File: config.mk
export PLATFORM = ihp-sg13g2
export DESIGN_NAME = rom_stream_reader
export DESIGN_NICKNAME = d
export VERILOG_FILES = /design/src/rtl/rom_stream_pkg.sv /design/src/rtl/rom_wait_timer.sv /design/src/rtl/rom_stream_reader.sv
export SDC_FILE = /design/constraint.sdc
export NUM_CORES = 1
export LEC_CHECK = 0
export BUFFER_PORTS_ARGS = -buffer_cell sg13g2_buf_2
export CORE_ASPECT_RATIO = 0.9
export CORE_MARGIN = 22
export CORE_UTILIZATION = 35
export CTS_CLUSTER_DIAMETER = 50
export DETAILED_ROUTE_END_ITERATION = 10
export GPL_TIMING_DRIVEN = 0
export PLACE_DENSITY_LB_ADDON = 0.12
export SETUP_SLACK_MARGIN = 0.1
export SYNTH_ARGS = -nofsm -noshare
export SYNTH_HDL_FRONTEND = slang
export SYNTH_SLANG_ARGS = --single-unit
export TNS_END_PERCENT = 10
File: constraint.sdc
create_clock -name clk_in -period 2.7 [get_ports clk_in]
set_input_delay 0.54 -clock clk_in [delete_from_list [all_inputs] [get_ports clk_in]]
set_output_delay 0.54 -clock clk_in [all_outputs]
set_load 0.02 [all_outputs]
File: src/rtl/rom_stream_pkg.sv
// rom_stream_pkg: shared state encoding and ns-to-cycle conversion for the ROM streamer.
`timescale 1ns/1ps
package rom_stream_pkg;
    typedef enum logic [2:0] {IDLE, SEL_CHUNK, SETUP, HOLD, DRIVE_LO, WAIT_DATA, OUTPUT} state_t;

    function automatic int ns_to_cycles(input int ns, input int period);
        int c;
        c = (ns + period - 1) / period;
        return (c < 1) ? 1 : c;
    endfunction
endpackage

File: src/rtl/rom_wait_timer.sv
// rom_wait_timer: down-counter; expire_out is high during the last cycle of a loaded wait.
`timescale 1ns/1ps
module rom_wait_timer #(
    parameter int CNT_W = 5
) (
    input  logic             clk_in,
    input  logic             rst_n_in,
    input  logic             load_in,
    input  logic [CNT_W-1:0] value_in,
    output logic             expire_out
);
    logic [CNT_W-1:0] cnt_q, cnt_d;

    always_comb cnt_d = load_in ? value_in : (cnt_q != '0 ? cnt_q - 1'b1 : cnt_q);

    always_ff @(posedge clk_in or negedge rst_n_in)
        if (!rst_n_in) cnt_q <= '0;
        else           cnt_q <= cnt_d;

    assign expire_out = cnt_q == CNT_W'(1);
endmodule

File: src/rtl/rom_stream_reader.sv
// rom_stream_reader: streams a window of a latch-multiplexed parallel ROM onto a valid/ready port,
// caching upper address chunks so unchanged ones are not re-latched.
`timescale 1ns/1ps
module rom_stream_reader
    import rom_stream_pkg::*;
#(
    parameter int PERIOD_NS     = 10,
    parameter int BUS_W         = 8,
    parameter int ADDR_W        = 16,
    parameter int SETUP_NS      = 250,
    parameter int HOLD_NS       = 250,
    parameter int DATA_DELAY_NS = 250,
    localparam int NUM_LATCH    = ADDR_W / BUS_W - 1
) (
    input  logic                 clk_in,
    input  logic                 rst_n_in,
    input  logic                 start_in,
    input  logic [ADDR_W-1:0]    base_addr_in,
    input  logic [ADDR_W:0]      count_in,
    input  logic                 abort_in,
    output logic                 busy_out,
    output logic                 done_out,
    output logic [BUS_W-1:0]     rom_addr_out,
    output logic [NUM_LATCH-1:0] rom_latch_out,
    input  logic [BUS_W-1:0]     rom_data_in,
    output logic                 valid_out,
    input  logic                 ready_in,
    output logic [BUS_W-1:0]     data_out,
    output logic [ADDR_W-1:0]    addr_out
);
    localparam int SETUP_C = ns_to_cycles(SETUP_NS, PERIOD_NS);
    localparam int HOLD_C  = ns_to_cycles(HOLD_NS, PERIOD_NS);
    localparam int DELAY_C = ns_to_cycles(DATA_DELAY_NS, PERIOD_NS);
    localparam int MAX_C   = SETUP_C > HOLD_C ? (SETUP_C > DELAY_C ? SETUP_C : DELAY_C)
                                              : (HOLD_C > DELAY_C ? HOLD_C : DELAY_C);
    localparam int CNT_W   = $clog2(MAX_C + 1);
    localparam int KW      = NUM_LATCH > 1 ? $clog2(NUM_LATCH) : 1;

    state_t                         state_q, state_d;
    logic [KW-1:0]                  k_q, k_d;
    logic [ADDR_W-1:0]              cur_q, cur_d, addr_q, addr_d;
    logic [ADDR_W:0]                rem_q, rem_d;
    logic [NUM_LATCH*BUS_W-1:0]     cache_q, cache_d;
    logic [NUM_LATCH-1:0]           vld_q, vld_d, latch_q, latch_d, k_oh;
    logic [BUS_W-1:0]               rom_addr_q, rom_addr_d, data_q, data_d, chunk, cached;
    logic                           valid_q, valid_d, busy_q, busy_d, done_q, done_d;
    logic                           tmr_load, expire, hit;
    logic [CNT_W-1:0]               tmr_val;

    rom_wait_timer #(.CNT_W(CNT_W)) u_timer (
        .clk_in     (clk_in),
        .rst_n_in   (rst_n_in),
        .load_in    (tmr_load),
        .value_in   (tmr_val),
        .expire_out (expire)
    );

    // Latch k holds address chunk k+1; chunk 0 is driven directly during the data phase.
    assign k_oh   = NUM_LATCH'(1) << k_q;
    assign chunk  = cur_q[(int'(k_q) + 1) * BUS_W +: BUS_W];
    assign cached = cache_q[int'(k_q) * BUS_W +: BUS_W];
    assign hit    = |(vld_q & k_oh) && cached == chunk;

    always_comb begin
        state_d    = state_q;
        k_d        = k_q;
        cur_d      = cur_q;
        rem_d      = rem_q;
        cache_d    = cache_q;
        vld_d      = vld_q;
        rom_addr_d = rom_addr_q;
        latch_d    = latch_q;
        data_d     = data_q;
        addr_d     = addr_q;
        valid_d    = valid_q;
        busy_d     = busy_q;
        done_d     = 1'b0;
        tmr_load   = 1'b0;
        tmr_val    = CNT_W'(SETUP_C);
        if (abort_in) begin
            state_d = IDLE;
            latch_d = '0;
            valid_d = 1'b0;
            busy_d  = 1'b0;
            vld_d   = '0;
        end else begin
            case (state_q)
                IDLE: if (start_in) begin
                    cur_d   = base_addr_in;
                    rem_d   = count_in;
                    k_d     = KW'(NUM_LATCH - 1);
                    done_d  = count_in == '0;
                    busy_d  = count_in != '0;
                    state_d = count_in == '0 ? IDLE : SEL_CHUNK;
                end
                SEL_CHUNK: if (hit) begin
                    state_d = k_q == '0 ? DRIVE_LO : SEL_CHUNK;
                    k_d     = k_q == '0 ? k_q : k_q - 1'b1;
                end else begin
                    rom_addr_d = chunk;
                    tmr_load   = 1'b1;
                    state_d    = SETUP;
                end
                SETUP: if (expire) begin
                    latch_d  = k_oh;
                    tmr_load = 1'b1;
                    tmr_val  = CNT_W'(HOLD_C);
                    state_d  = HOLD;
                end
                HOLD: if (expire) begin
                    latch_d = '0;
                    cache_d[int'(k_q) * BUS_W +: BUS_W] = chunk;
                    vld_d   = vld_q | k_oh;
                    state_d = k_q == '0 ? DRIVE_LO : SEL_CHUNK;
                    k_d     = k_q == '0 ? k_q : k_q - 1'b1;
                end
                DRIVE_LO: begin
                    rom_addr_d = cur_q[BUS_W-1:0];
                    tmr_load   = 1'b1;
                    tmr_val    = CNT_W'(DELAY_C);
                    state_d    = WAIT_DATA;
                end
                WAIT_DATA: if (expire) begin
                    data_d  = rom_data_in;
                    addr_d  = cur_q;
                    valid_d = 1'b1;
                    state_d = OUTPUT;
                end
                OUTPUT: if (ready_in) begin
                    valid_d = 1'b0;
                    cur_d   = cur_q + 1'b1;
                    rem_d   = rem_q - 1'b1;
                    done_d  = rem_q == (ADDR_W + 1)'(1);
                    busy_d  = rem_q != (ADDR_W + 1)'(1);
                    state_d = rem_q == (ADDR_W + 1)'(1) ? IDLE : SEL_CHUNK;
                    k_d     = KW'(NUM_LATCH - 1);
                end
                default: state_d = IDLE;
            endcase
        end
    end

    always_ff @(posedge clk_in or negedge rst_n_in) begin
        if (!rst_n_in) begin
            state_q    <= IDLE;
            k_q        <= '0;
            cur_q      <= '0;
            rem_q      <= '0;
            cache_q    <= '0;
            vld_q      <= '0;
            rom_addr_q <= '0;
            latch_q    <= '0;
            data_q     <= '0;
            addr_q     <= '0;
            valid_q    <= 1'b0;
            busy_q     <= 1'b0;
            done_q     <= 1'b0;
        end else begin
            state_q    <= state_d;
            k_q        <= k_d;
            cur_q      <= cur_d;
            rem_q      <= rem_d;
            cache_q    <= cache_d;
            vld_q      <= vld_d;
            rom_addr_q <= rom_addr_d;
            latch_q    <= latch_d;
            data_q     <= data_d;
            addr_q     <= addr_d;
            valid_q    <= valid_d;
            busy_q     <= busy_d;
            done_q     <= done_d;
        end
    end

    assign busy_out      = busy_q;
    assign done_out      = done_q;
    assign rom_addr_out  = rom_addr_q;
    assign rom_latch_out = latch_q;
    assign valid_out     = valid_q;
    assign data_out      = data_q;
    assign addr_out      = addr_q;
endmodule

Word level (Yosys, flattened, before mapping)

Index checks and enable logic that the tools add are counted.

Register bits after elaboration: 87
Input bits: 46
Output and inout port bits: 36
Logic and storage cells: 122

$add $sub $neg: 6
Eq/ne operators: 20
Shift-type cells: 5
Muxes and demuxes: 50
Bitwise gates (word level): 3
Reduce and logical (&&, ||, !) cells: 24

Operators with widths:

| operator                                                | number |
|---|---|
| 2-to-1 mux 17 bit                                       | 2 |
| one-hot mux 17 bit (2 select lines)                     | 1 |
| negation 4 -> 33 bit                                    | 1 |
| variable shift 8 x 33 -> 8 bit (first input constant)   | 1 |
| indexed part select 8 x 33 -> 8 bit                     | 1 |
| 2-to-1 mux 16 bit                                       | 2 |
| one-hot mux 16 bit (2 select lines)                     | 1 |
| 2-to-1 mux 1 bit                                        | 24 |
| 2-to-1 mux 3 bit                                        | 8 |
| one-hot mux 3 bit (7 select lines)                      | 1 |
| AND reduction 3 bit                                     | 6 |
| equality test 17 x 1 -> 1 bit (second input constant)   | 1 |
| logical NOT 17 bit                                      | 1 |
| inequality test 17 x 1 -> 1 bit (second input constant) | 1 |
| nonzero test 17 bit                                     | 1 |
| subtractor 17 x 1 -> 17 bit (second input constant)     | 1 |
| adder 16 x 1 -> 16 bit (second input constant)          | 1 |
| one-hot mux 8 bit (2 select lines)                      | 1 |
| indexed part select 16 x 6 -> 8 bit                     | 1 |
| inequality test 3 bit (second input constant)           | 5 |
| 2-to-1 mux 5 bit                                        | 2 |
| inequality test 2 bit (second input constant)           | 5 |
| nonzero test 2 bit                                      | 5 |
| equality test 3 bit (second input constant)             | 3 |
| 26 further kinds                                        | 32 |

Longest topological paths before layout

Gate-level depths: netlist (run 1).

Word-level depth: 8
Depth in mapped cells: 9
Gate-level depth less buffers: 5

Hierarchy

Synthesis (run 1) repeated with hierarchy kept, for this count alone.

Cell total of the unflattened synthesis: 484
Area, all modules: 8543.4 um2

Modules (own cells, without submodules):

| module            | times used | cells an instance | area each (um2) | seq. area each (um2) |
|---|---|---|---|---|
| rom_stream_reader | 1          | 460               | 8078.9          | 3968.1 |
| rom_wait_timer    | 1          | 24                | 464.4           | 244.9 |

Least setup slack after synthesis (run 1)

OpenSTA, ideal clock, no wires.

Path kind: input -> register
Start point: input port abort_in
End point: register cur_q[3]
Library setup time: 0.126 ns
Arrival: 1.298 ns
Data required time: 2.574 ns
Path slack: 1.275 ns
Stages on the path: 7
Path buffers: 3
Path through: buf_1 -> or2_1 -> or2_1 -> buf_1 -> buf_1 -> o21ai_1 -> o21ai_1

Cells in the longest elaborated chain, start to end: 2

RTL lines:

| element                              | RTL line                 | text |
|---|---|---|
| from (decl)                          | rom_stream_reader.sv:20  | `input logic abort_in,` |
| inverter 1 bit (no source line)      | -                        |  |
| AND reduction 4 bit (no source line) | -                        |  |
| to (signal assigned)                 | rom_stream_reader.sv:161 | `cur_q <= cur_d;` |
| to (decl)                            | rom_stream_reader.sv:41  | `logic [ADDR_W-1:0] cur_q, cur_d, addr_q, addr_d;` |

No other way between the ends.
A chain may end at the register's enable or synchronous reset.

Final worst setup path (run 1)

Start point: register state_q[1]
End point: register cur_q[14]

Cells in the longest elaborated chain, start to end: 3
Elaborated cells on any way between the ends: 7
Those cells by class: 3 x eq/ne; 1 x mux; 3 x reduce/logical

RTL lines:

| element                                                                      | RTL line                 | text |
|---|---|---|
| from (decl)                                                                  | rom_stream_reader.sv:39  | `state_t state_q, state_d;` |
| from (signal assigned)                                                       | rom_stream_reader.sv:159 | `state_q <= state_d;` |
| equality test 3 bit or logical NOT 3 bit (tied branches)                     | rom_stream_reader.sv:87  | `case (state_q)` |
| inequality test 2 bit (no source line) or nonzero test 2 bit (tied branches) | -                        |  |
| AND reduction 4 bit (no source line)                                         | -                        |  |

Several ways; a longest one is shown, not always the timed one.

==> results.py, run 1 <==
metrics = {
    "floorplan": {
        "die_h_um": 192,
        "die-area_um2": 40000,
        "placementRows": 38,
        "dieWidth_um": 209,
        "io_pins": 82,
        "tapcell.inserted": 0,
        "initial_core_util_pct": 36.2,
        "core_um2": 23600,
    },
    "global_route": {
        "top_usage_layer": "Metal2",
        "antenna_found_initial": 0,
        "grt_max_degree": 17,
        "grt-ovfl-total": 0,
        "grt_pass1_wl_um": 32000,
        "grt_util_metal3_pct": 12.1,
        "grt_pass1_vias": 4438,
        "use_metal4_pct": 0.0777,
        "grt_use_metal2_pct": 17.2,
        "track_usage_pct": 7.20,
    },
    "route": {
        "drc": 0,
        "num_vias": 4330,
        "wire_per_inst_um": 31.9,
        "avgViaCountPerCell": 6.50,
        "ant_nets": 0,
        "drt_iter0_markers": 231,
        "routed_wl_um": 21200,
        "dr.pass1.iters": 4,
    },
    "synth": {
        "yosysTopAreaCell": "dfrbpq_1",
        "yosysWarnings": 1,
        "synth-simple-area-share_pct": 19.9,
        "syn_nets": 559,
        "synth_xor_area_share_pct": 0.851,
        "ys_types": 31,
        "ys_ff_latch": 86,
        "netlist_area_um2": 8530,
        "synth-seq-area-share_pct": 49.4,
        "synth_top_area_share_pct": 49.4,
        "synth_comb_area_leader": "simple AND/OR/NAND/NOR gates",
        "synth.area.top_cells": "dfrbpq_1 49%, o21ai_1 8.5%, mux2_1 7.0%, a21oi_1 3.1%, nand3_1 2.9%",
        "avgSynthCellArea_um2": 16.6,
        "synthMuxAreaShare_pct": 7.02,
        "netlist_instances": 513,
        "synth-compound-area-share_pct": 16.2,
    },
    "pwr": {
        "p_per_area_nw_per_um2": 396,
        "total_leakage_power_nw": 880,
        "irDropWorstVdd_mv": 14.3,
    },
    "clock_tree": {
        "clkTransAtPathRegs_ps": 30,
        "clock_latency_ps": 300,
        "cts-htree-levels": 4,
        "cts_tree": "done",
        "cts_buffers": 17,
        "ctsResizeCount": 0,
        "cts-hold-fix-buffers": 0,
        "cts_buffer_depth": 2,
        "cts_root_buf": "buf_8",
        "postCtsSetupBuffers": 0,
        "clock_sinks": 86,
    },
    "run_status": {
        "outcome": "finished, violations left",
        "failed_checks": "max-fanout violations",
    },
    "worst_setup_path": {
        "endpoint_kind": "flip-flop",
        "required_ps": 2860,
        "crit_top_cell": "buf_1",
        "cp_max_fo": 8,
        "critPathTopFamily": "buffers and inverters",
        "path_buf_inv": 7,
        "worstSetupPathType": "flip-flop to flip-flop",
        "critical-path-slowest-cell": "buf_1",
        "path_cells": "buf_2 -> buf_1 -> nand3b_1 -> buf_1 -> buf_2 -> buf_1 -> buf_2 -> buf_1 -> nand2b_1 -> o21ai_1 -> a22oi_1",
        "slowest_delay_ps": 230,
        "cp_data_arrival_time_ps": 1920,
        "cp-start-kind": "flip-flop",
    },
    "cells_and_area": {
        "multi_input_area_um2": 3750,
        "fillers": 1460,
        "final_layout_size_suffix_gt1_share_pct": 19.8,
        "ff_latch_area_um2": 4210,
        "nets": 704,
        "area_delta_synth_final_pct": 21.9,
        "antenna_cells": 0,
    },
    "timing": {
        "maxSlewViolCount": 0,
        "finalSetupTns_ps": 0,
        "hold_viol": 0,
        "fmaxAchievable_mhz": 569,
        "drv_fanout": 1,
        "grt_setup_unrepaired": "false",
        "worst_pin_slew_ps": 408,
        "period_minus_slack_ps": 1760,
        "finalSetupViolCount": 0,
        "fin_crit_sh_pct": 65.1,
        "skew_ps": 4.59,
        "maxSlewHeadroom_pct": 83.7,
        "whs_ps": 282,
    },
    "placement": {
        "hpwlAfterDp_um": 16600,
        "port_buffers": 80,
        "place_congestion": 0.513,
    },
    "hold_path": {
        "hold_class": "flip-flop to flip-flop",
    },
    "run": {
        "cap_viol_max_count": 0,
    },
}
-- area by class of cell --
cell class | count | share of cell area, %
clock inverters | 10 | 0.524
inverters | 18 | 0.943
repair buffers | 126 | 10.2
clock buffers | 17 | 7.21
plain buffers | 47 | 4.49
multi-input cells | 362 | 36.1
flip-flops and latches | 86 | 40.6
-- sequential cells by signal, indices dropped and copies added, names as in the netlist --
| signal | count |
|---|---|
| rem_q | 17 |
| addr_out | 16 |
| cur_q | 16 |
| cache_q | 8 |
| data_out | 8 |
| rom_addr_out | 8 |
| u_timer.cnt_q | 5 |
| state_q | 3 |
| busy_out | 1 |
| done_out | 1 |
| rom_latch_out | 1 |
| valid_out | 1 |
| vld_q | 1 |
-- layout by cell type, fill, tap and decap left out, types with 5 or more instances in the layout --
cell type  count
dfrbpq_1      86
buf_1         64
nand2b_1      18
inv_1         28
a21oi_1       29
nand4_1        9
buf_2         99
nor4_1         8
a22oi_1       18
nand2_1       31
nor3_1        12
xnor2_1        5
o21ai_1       80
or4_1          5
and2_1        10
nor2b_1        8
nor2_1        32
buf_16        16
nand3_1       27
mux2_1        33
buf_4          8
a21o_1        11
or2_1          6
-- worst register-to-register path, stage delays in order (launching register included) --
cell	delay, ps
dfrbpq_1	210
buf_2	100
buf_1	130
nand3b_1	80
buf_1	170
buf_2	140
buf_1	170
buf_2	140
buf_1	230
nand2b_1	130
o21ai_1	60
a22oi_1	70
-- path summary, 6_finish.rpt --
path	slack [ps]	cells after the start	from	to
setup / recovery	940	11	state_q[1]	cur_q[14]
hold / removal	280	2	addr_out[14]	addr_out[14]
setup reg to reg	940	11	state_q[1]	cur_q[14]
hold reg to reg	280	2	addr_out[14]	addr_out[14]
max in group asynchronous	1310	6	rst_n_in	rom_addr_out[4]
min in group asynchronous	730	3	rst_n_in	rem_q[15]
-- cell usage after synthesis, drive strengths merged --
cell type  count
o21ai         80
xnor2          5
nor2          33
or2            6
nand2         31
and3           4
inv           18
nand2b        18
nor2b          8
nand3         27
or3            1
or4            5
nor4          12
and4           2
a22oi         18
nand3b         3
a21o          11
and2          10
dfrbpq        86
a221oi         4
nor3          13
a21oi         29
buf           47
mux2          33
nand4          9
-- through the flow --
step / util (%) / total power [W] / std cells / cell area (µm²) / worst slack (ps)
5_1_grt: 44.1 / 0.00428 / 666 / 10400 / 809
4_1_cts: 44.1 / 0.00414 / 666 / 10400 / 948
6_report: 44.1 / 0.00412 / 666 / 10400 / 943
3_3_place_gp: 39.2 / 0.00278 / 593 / 9250 / 730
2_1_floorplan: - / 0.00256 / 513 / 8530 / 1280
3_5_place_dp: 40.7 / 0.00281 / 639 / 9590 / 679
-- per-layer routing --
| metal | part of all wire (%) | wire (µm) |
|---|---|---|
| Metal4 | 3.0 | 646 |
| Metal2 | 51 | 10800 |
| Metal5 | 0.033 | 7 |
| Metal3 | 46 | 9820 |
-- power breakdown --
part,internal [W],switching [W]
registers,0.00203,0.000126
logic,0.000284,0.000356
clock network,0.000898,0.000425
total,0.00321,0.000906
-- kinds of logic (layout without fill, tap and decap cells) --
logic type / Yosys count / count (layout)
buffers and inverters: 65 / 218
and+or+nand+nor: 182 / 182
muxes: 33 / 33
AOI/OAI and AO/OA: 142 / 142
DFF: 86 / 86
xor gates and xnor gates: 5 / 5
Note: power is estimated with default switching activity, not from simulation.
==> run 2, diff against run 1 <==
--- a/config.mk
+++ b/config.mk
@@ -5,6 +5,7 @@
 export SDC_FILE = /design/constraint.sdc
 export NUM_CORES = 1
 export LEC_CHECK = 0
+export ABC_AREA = 1
 export BUFFER_PORTS_ARGS = -buffer_cell sg13g2_buf_2
 export CORE_ASPECT_RATIO = 0.9
 export CORE_MARGIN = 22
==> constraint.sdc (replaced) <==
create_clock -name clk_in -period 1.61 [get_ports clk_in]
set_input_delay 0.322 -clock clk_in [delete_from_list [all_inputs] [get_ports clk_in]]
set_output_delay 0.322 -clock clk_in [all_outputs]
set_load 0.02 [all_outputs]
==> run 2 against run 1 <==
Compared with the run above: the flow still finishes with violations (max-fanout violations); cell count up 4.2%; core utilization up 1.6 points; flip-flop and latch count unchanged; via count down 3.9%; synthesized cell count up 3.9%; worst setup slack worse by 830 ps; area after synthesis down 5.8%; clock-buffer cell count unchanged; sequential share of layout area up 1.0 points; sequential power up 89%; die area down 4.5%; combinational power rose to 2.9 times the previous value.
==> results.py, run 2 <==
metrics = {
    "synth": {
        "synth_top_cells_by_count": "92 x o21ai_1, 86 x dfrbpq_1, 84 x nand2_1, 61 x inv_1, 53 x nor2_1",
        "yosysWarnings": 1,
        "post-synth-top-count-cell": "o21ai_1",
        "avgSynthCellArea_um2": 15.1,
        "synth_top_area_share_pct": 52.5,
        "yosysTopAreaCell": "dfrbpq_1",
        "ys.flop_type": "dfrbpq_1",
        "synth.area.top_cells": "dfrbpq_1 52%, o21ai_1 10%, nand2_1 7.6%, nor2_1 4.8%, inv_1 4.1%",
        "ys_ff_latch": 86,
        "netlist_instances": 533,
        "ys_types": 29,
        "synth-seq-area-share_pct": 52.5,
        "syn_nets": 579,
        "netlist_area_um2": 8030,
    },
    "timing": {
        "fmaxAchievable_mhz": 669,
        "finalSetupViolCount": 0,
        "hold_viol": 0,
        "finalSetupTns_ps": 0,
        "maxSlewHeadroom_pct": 89.4,
        "period_minus_slack_ps": 1500,
        "maxSlewViolCount": 0,
        "grt_setup_unrepaired": "true",
        "fin_crit_sh_pct": 92.9,
        "worst_pin_slew_ps": 266,
        "skew_ps": 14.5,
        "drv_fanout": 1,
    },
    "route": {
        "drt_iter0_markers": 198,
        "num_vias": 4162,
        "wire_per_inst_um": 29.4,
        "routed_wl_um": 20400,
        "drc": 0,
        "dr.pass1.iters": 4,
        "avgViaCountPerCell": 6.00,
        "ant_nets": 0,
    },
    "hold_path": {
        "min_to": "cur_q[0]",
        "hold_class": "input port to flip-flop",
        "min_from": "base_addr_in[0]",
        "worstHoldPathCells": 3,
    },
    "clock_tree": {
        "cts-hold-fix-buffers": 0,
        "clock_latency_ps": 300,
        "cts_tree": "done",
        "cts_buffer_depth": 2,
        "cts-htree-levels": 4,
        "cts_buffers": 17,
        "cts_root_buf": "buf_8",
        "clkTransAtPathRegs_ps": 30,
        "clock_sinks": 86,
    },
    "floorplan": {
        "core_um2": 22300,
        "io_pins": 82,
        "dieWidth_um": 204,
        "die-area_um2": 38200,
        "placementRows": 37,
        "tapcell.inserted": 0,
        "initial_core_util_pct": 36.0,
        "die_h_um": 188,
    },
    "pwr": {
        "internal_power_w": 0.00601,
        "total_leakage_power_nw": 819,
        "power.share.sequential_pct": 49.9,
        "power_w": 0.00819,
        "p_sw_w": 0.00218,
        "irDropWorstVdd_mv": 21.3,
        "pwr-share-comb_pct": 23.0,
        "swShare_pct": 26.7,
        "clkPwrFrac_pct": 27.1,
        "p_per_area_nw_per_um2": 806,
    },
    "cells_and_area": {
        "final_common_cell": "o21ai_1",
        "area_delta_synth_final_pct": 26.6,
        "utilization_pct": 45.6,
        "final_layout_size_suffix_gt1_share_pct": 23.2,
        "antenna_cells": 0,
        "largest_register": "rem_q",
        "nets": 732,
        "most-common-layout-cells": "92 x o21ai_1, 90 x buf_2, 81 x nand2_1",
        "largest_reg_flops": 17,
    },
    "run_status": {
        "failed_checks": "max-fanout violations",
        "outcome": "finished, violations left",
    },
    "global_route": {
        "grt_pass1_wl_um": 30700,
        "track_usage_pct": 7.11,
        "grt_pass1_vias": 4341,
        "grt-ovfl-total": 0,
        "grt_max_degree": 17,
        "antenna_found_initial": 0,
    },
    "worst_setup_path": {
        "worstSetupPathType": "flip-flop to flip-flop",
        "r2r_end": "cur_q[15]",
        "cp_data_arrival_time_ps": 1670,
        "path_cells": "nand2_2 -> nor3_2 -> nand4_1 -> nor3_2 -> nand3_1 -> buf_4 -> nor3_2 -> nand2_1 -> nand2_1 -> nand3_1 -> nand2_1 -> nand2_2",
        "reg2reg_setup_slack_ps": 110,
        "r2r_cells": 12,
        "cp-start-kind": "flip-flop",
        "reg2reg_from": "cur_q[0]",
        "endpoint_kind": "flip-flop",
        "cp_max_fo": 4,
        "slowest_delay_ps": 190,
        "required_ps": 1790,
        "critical-path-slowest-cell": "dfrbpq_1",
    },
    "run": {
        "cap_viol_max_count": 0,
    },
    "placement": {
        "port_buffers": 80,
        "hpwlAfterDp_um": 15800,
        "place_congestion": 0.537,
    },
}
run 2: final cells by class:
type,instances,area (µm²)
fill,1349,12100
sequential,86,4230
multi-input combinational,360,3290
timing repair buffer,134,1220
clock buffer,17,749
inverter,63,374
buffer,24,254
clock inverter,10,54.4
run 2: how the worst max path moves through the flow:
stage,startpoint,to,slack (ps),depth (start not counted)
global route,cur_q[1],cur_q[15],-40,12
floorplan,cur_q[0],cur_q[15],300,11
detailed placement,state_q[2],rem_q[10],-340,11
finish,cur_q[0],cur_q[15],110,12
CTS,state_q[2],rem_q[14],40,13
global placement,rst_n_in,addr_out[6],-120,1
run 2: stage by stage:
step | setup WS, ps | std cells | cell area (µm²) | hold WS (ps)
after floorplan | 296 | 533 | 8030 | 268
after global placement | -124 | 613 | 8760 | 279
after detailed placement | -343 | 649 | 9020 | 281
after CTS | 38.6 | 680 | 9920 | 188
after global routing | -36.8 | 694 | 10200 | 179
final | 114 | 694 | 10200 | 205
run 2: cells by family after synthesis:
logic type	after synthesis	share of synthesized area [%]
AOI/OAI and AO/OA	143	16.8
xor gates and xnor gates	6	1.08
buffers and inverters	87	7.21
DFF	86	52.5
muxes	8	1.81
and+or+nand+nor	203	20.7
run 2: critical path: cells and delay by family (launching register included):
family,cells,cell delay (ps)
AND/OR/NAND/NOR,11,1080
flip-flops,1,190
buffers and inverters,1,110
run 2: power by group through the flow:
stage	clock [W]	sequential, W	combinational (W)
4_1_cts	0.00226	0.00406	0.00175
2_1_floorplan	0	0.00406	0.00104
3_5_place_dp	0	0.00407	0.00169
3_3_place_gp	0	0.00407	0.00162
6_report	0.00222	0.00409	0.00188
5_1_grt	0.00234	0.00414	0.00210
run 2: per-layer routing:
layer	track usage, %	share of wire, %	wire, µm	vias to the layer above
Metal1	-	-	-	2154
Metal2	16.3	50	10100	1955
Metal3	12.5	49	9930	53
Metal4	0.0801	1.6	334	0
Metal5	0	0	0	-
run 2: what timing repair did:
action	CTS	global route
gates resized for setup	20	38
setup endpoints to repair	38	52
setup buffers	4	14
pin swaps	2	15
==> run 3, diff against run 2 <==
--- a/config.mk
+++ b/config.mk
@@ -9,9 +9,10 @@
 export BUFFER_PORTS_ARGS = -buffer_cell sg13g2_buf_2
 export CORE_ASPECT_RATIO = 0.9
 export CORE_MARGIN = 22
-export CORE_UTILIZATION = 35
+export CORE_UTILIZATION = 36
 export CTS_CLUSTER_DIAMETER = 50
 export DETAILED_ROUTE_END_ITERATION = 10
+export GPL_ROUTABILITY_DRIVEN = 0
 export GPL_TIMING_DRIVEN = 0
 export PLACE_DENSITY_LB_ADDON = 0.12
 export SETUP_SLACK_MARGIN = 0.1
==> run 3 against run 2 <==
Compared with the run above: the flow still finishes with violations (max-fanout violations); design area rose by 0.57%; critical path type unchanged; sequential power barely moved; clock power barely moved; cell count rose by 0.72%; die area fell by 2.2%; flip-flop and latch count did not move; hold slack improved by 9.4 ps; via count fell by 0.31%; sequential share of layout area fell by 0.25 points; non-clock buffer count rose by 5; global-route usage rose by 0.066 points.
==> results.py, run 3 (same netlist as run 2, synthesis figures left out) <==
metrics = {
    "cells_and_area": {
        "fin_cells": 699,
        "largest_register": "rem_q",
        "nets": 737,
        "antenna_cells": 0,
        "most-common-layout-cells": "92 x o21ai_1, 89 x buf_2, 80 x nand2_1, 80 x dfrbpq_1, 64 x inv_1",
        "multi_input_area_um2": 3290,
        "largest_reg_flops": 17,
        "ff_latch_area_um2": 4220,
        "final_common_cell": "o21ai_1",
        "final_layout_size_suffix_gt1_share_pct": 22.7,
        "fillers": 1363,
        "area_delta_synth_final_pct": 27.3,
    },
    "clock_tree": {
        "cts_root_buf": "buf_8",
        "clkTransAtPathRegs_ps": 30,
        "cts_buffers": 17,
        "cts_buffer_depth": 2,
        "cts-hold-fix-buffers": 0,
        "cts-htree-levels": 4,
        "clock_latency_ps": 300,
        "cts_tree": "done",
        "clock_sinks": 86,
    },
    "run_status": {
        "outcome": "finished, violations left",
        "failed_checks": "max-fanout violations",
    },
    "timing": {
        "drv_fanout": 1,
        "grt_setup_unrepaired": "true",
        "fin_crit_sh_pct": 90.8,
        "period_minus_slack_ps": 1460,
        "fmaxAchievable_mhz": 684,
        "skew_ps": 9.78,
        "maxSlewHeadroom_pct": 88.9,
        "worst_slack_ps": 148,
        "hold_viol": 0,
        "finalSetupViolCount": 0,
        "worst_pin_slew_ps": 278,
        "maxSlewViolCount": 0,
    },
    "worst_setup_path": {
        "cp_data_arrival_time_ps": 1630,
        "required_ps": 1780,
        "cp-start-kind": "flip-flop",
        "cp_max_fo": 8,
        "cp-startpoint": "state_q[2]",
        "reg2reg_from": "state_q[2]",
        "worstSetupPathType": "flip-flop to flip-flop",
        "endpoint_kind": "flip-flop",
    },
    "route": {
        "wl_metal3_um": 9750,
        "wl_metal4_um": 227,
        "metal2_length_um": 9890,
        "dr.pass1.iters": 4,
        "routed_wl_um": 19900,
        "ant_nets": 0,
        "drc": 0,
        "drt_iter0_markers": 160,
        "wire_per_inst_um": 28.4,
        "num_vias": 4149,
        "avgViaCountPerCell": 5.94,
    },
    "floorplan": {
        "placementRows": 37,
        "die_h_um": 186,
        "core_um2": 22000,
        "die-area_um2": 37400,
        "io_pins": 82,
        "tapcell.inserted": 0,
        "initial_core_util_pct": 36.6,
        "dieWidth_um": 201,
    },
    "placement": {
        "pre_cts_ws_ps": -254,
        "dpl.cell_count": 648,
        "hpwlAfterDp_um": 15600,
        "port_buffers": 80,
    },
    "pwr": {
        "p_per_area_nw_per_um2": 798,
        "total_leakage_power_nw": 789,
        "irDropWorstVdd_mv": 22.8,
    },
    "global_route": {
        "grt-ovfl-total": 0,
        "track_usage_pct": 7.17,
        "antenna_found_initial": 0,
        "grt_pass1_vias": 4300,
        "grt_max_degree": 17,
        "grt_pass1_wl_um": 29800,
    },
    "run": {
        "cap_viol_max_count": 0,
    },
    "hold_path": {
        "min_from": "base_addr_in[4]",
        "hold_class": "input port to flip-flop",
    },
}
-- run 3: cell count changes in the layout (fill, tap and decap cells not counted), sizes merged --
cell,previous run,this run
buf,175,180
-- run 3: worst paths after layout --
kind | to | slack (ps) | depth (start not counted)
worst min-delay path | cur_q[4] | 210 | 3
worst max-delay path | rom_addr_out[0] | 150 | 13
max in group asynchronous | rem_q[12] | 870 | 3
worst max register to register | rom_addr_out[0] | 150 | 13
min in group asynchronous | cur_q[8] | 350 | 2
worst min register to register | addr_out[0] | 290 | 2
-- run 3: worst max-delay path, stage by stage (launching register included) --
cell      delay, ps
dfrbpq_2        200
inv_1            60
nor2_1           60
inv_1            60
nor2_1           70
buf_2           110
buf_4           130
o21ai_1          70
nor2b_1         120
buf_4           130
buf_1            90
buf_2           130
nor2_1           60
a21oi_1          60
-- run 3: final cells by class --
| type | count | area share, % |
|---|---|---|
| Buffer | 24 | 2.68 |
| Clock buffer | 17 | 7.33 |
| Clock inverter | 10 | 0.532 |
| Inverter | 63 | 3.55 |
| Multi-Input combinational cell | 360 | 32.2 |
| Sequential cell | 86 | 41.3 |
| Timing Repair Buffer | 139 | 12.5 |
-- run 3: metal layers --
metal   track usage (%)  up-vias  share of wire, %
Metal2             16.6     1919                50
Metal1                -     2171                 -
Metal4                0        0               1.1
Metal3             12.5       59                49
Metal5                0        -                 0
-- run 3: through the flow --
| stage | total power, W | TNS, ps | hold WS (ps) | instance area (µm²) | util, % |
|---|---|---|---|---|---|
| floorplan | 0.00511 | 0 | 268 | 8030 | - |
| global placement | 0.00569 | -7500 | 279 | 8760 | 39.9 |
| detailed placement | 0.00575 | -3790 | 281 | 9010 | 41.1 |
| CTS | 0.00804 | 0 | 193 | 9920 | 45.2 |
| global route | 0.00854 | 0 | 178 | 10200 | 46.6 |
| finish | 0.00816 | 0 | 215 | 10200 | 46.6 |
-- run 3: timing repair --
| action | in CTS | in global routing |
|---|---|---|
| endpoints found under the setup margin | 35 | 62 |
| gates resized for setup | 21 | 36 |
| setup buffers | 5 | 19 |
| pin swaps | 1 | 17 |
-- run 3: where the power goes --
part / total [W] / switching [W] / internal (W)
logic: 0.00188 / 0.00113 / 0.000746
clock network: 0.00220 / 0.000696 / 0.00150
registers: 0.00408 / 0.000310 / 0.00377
total: 0.00816 / 0.00214 / 0.00602
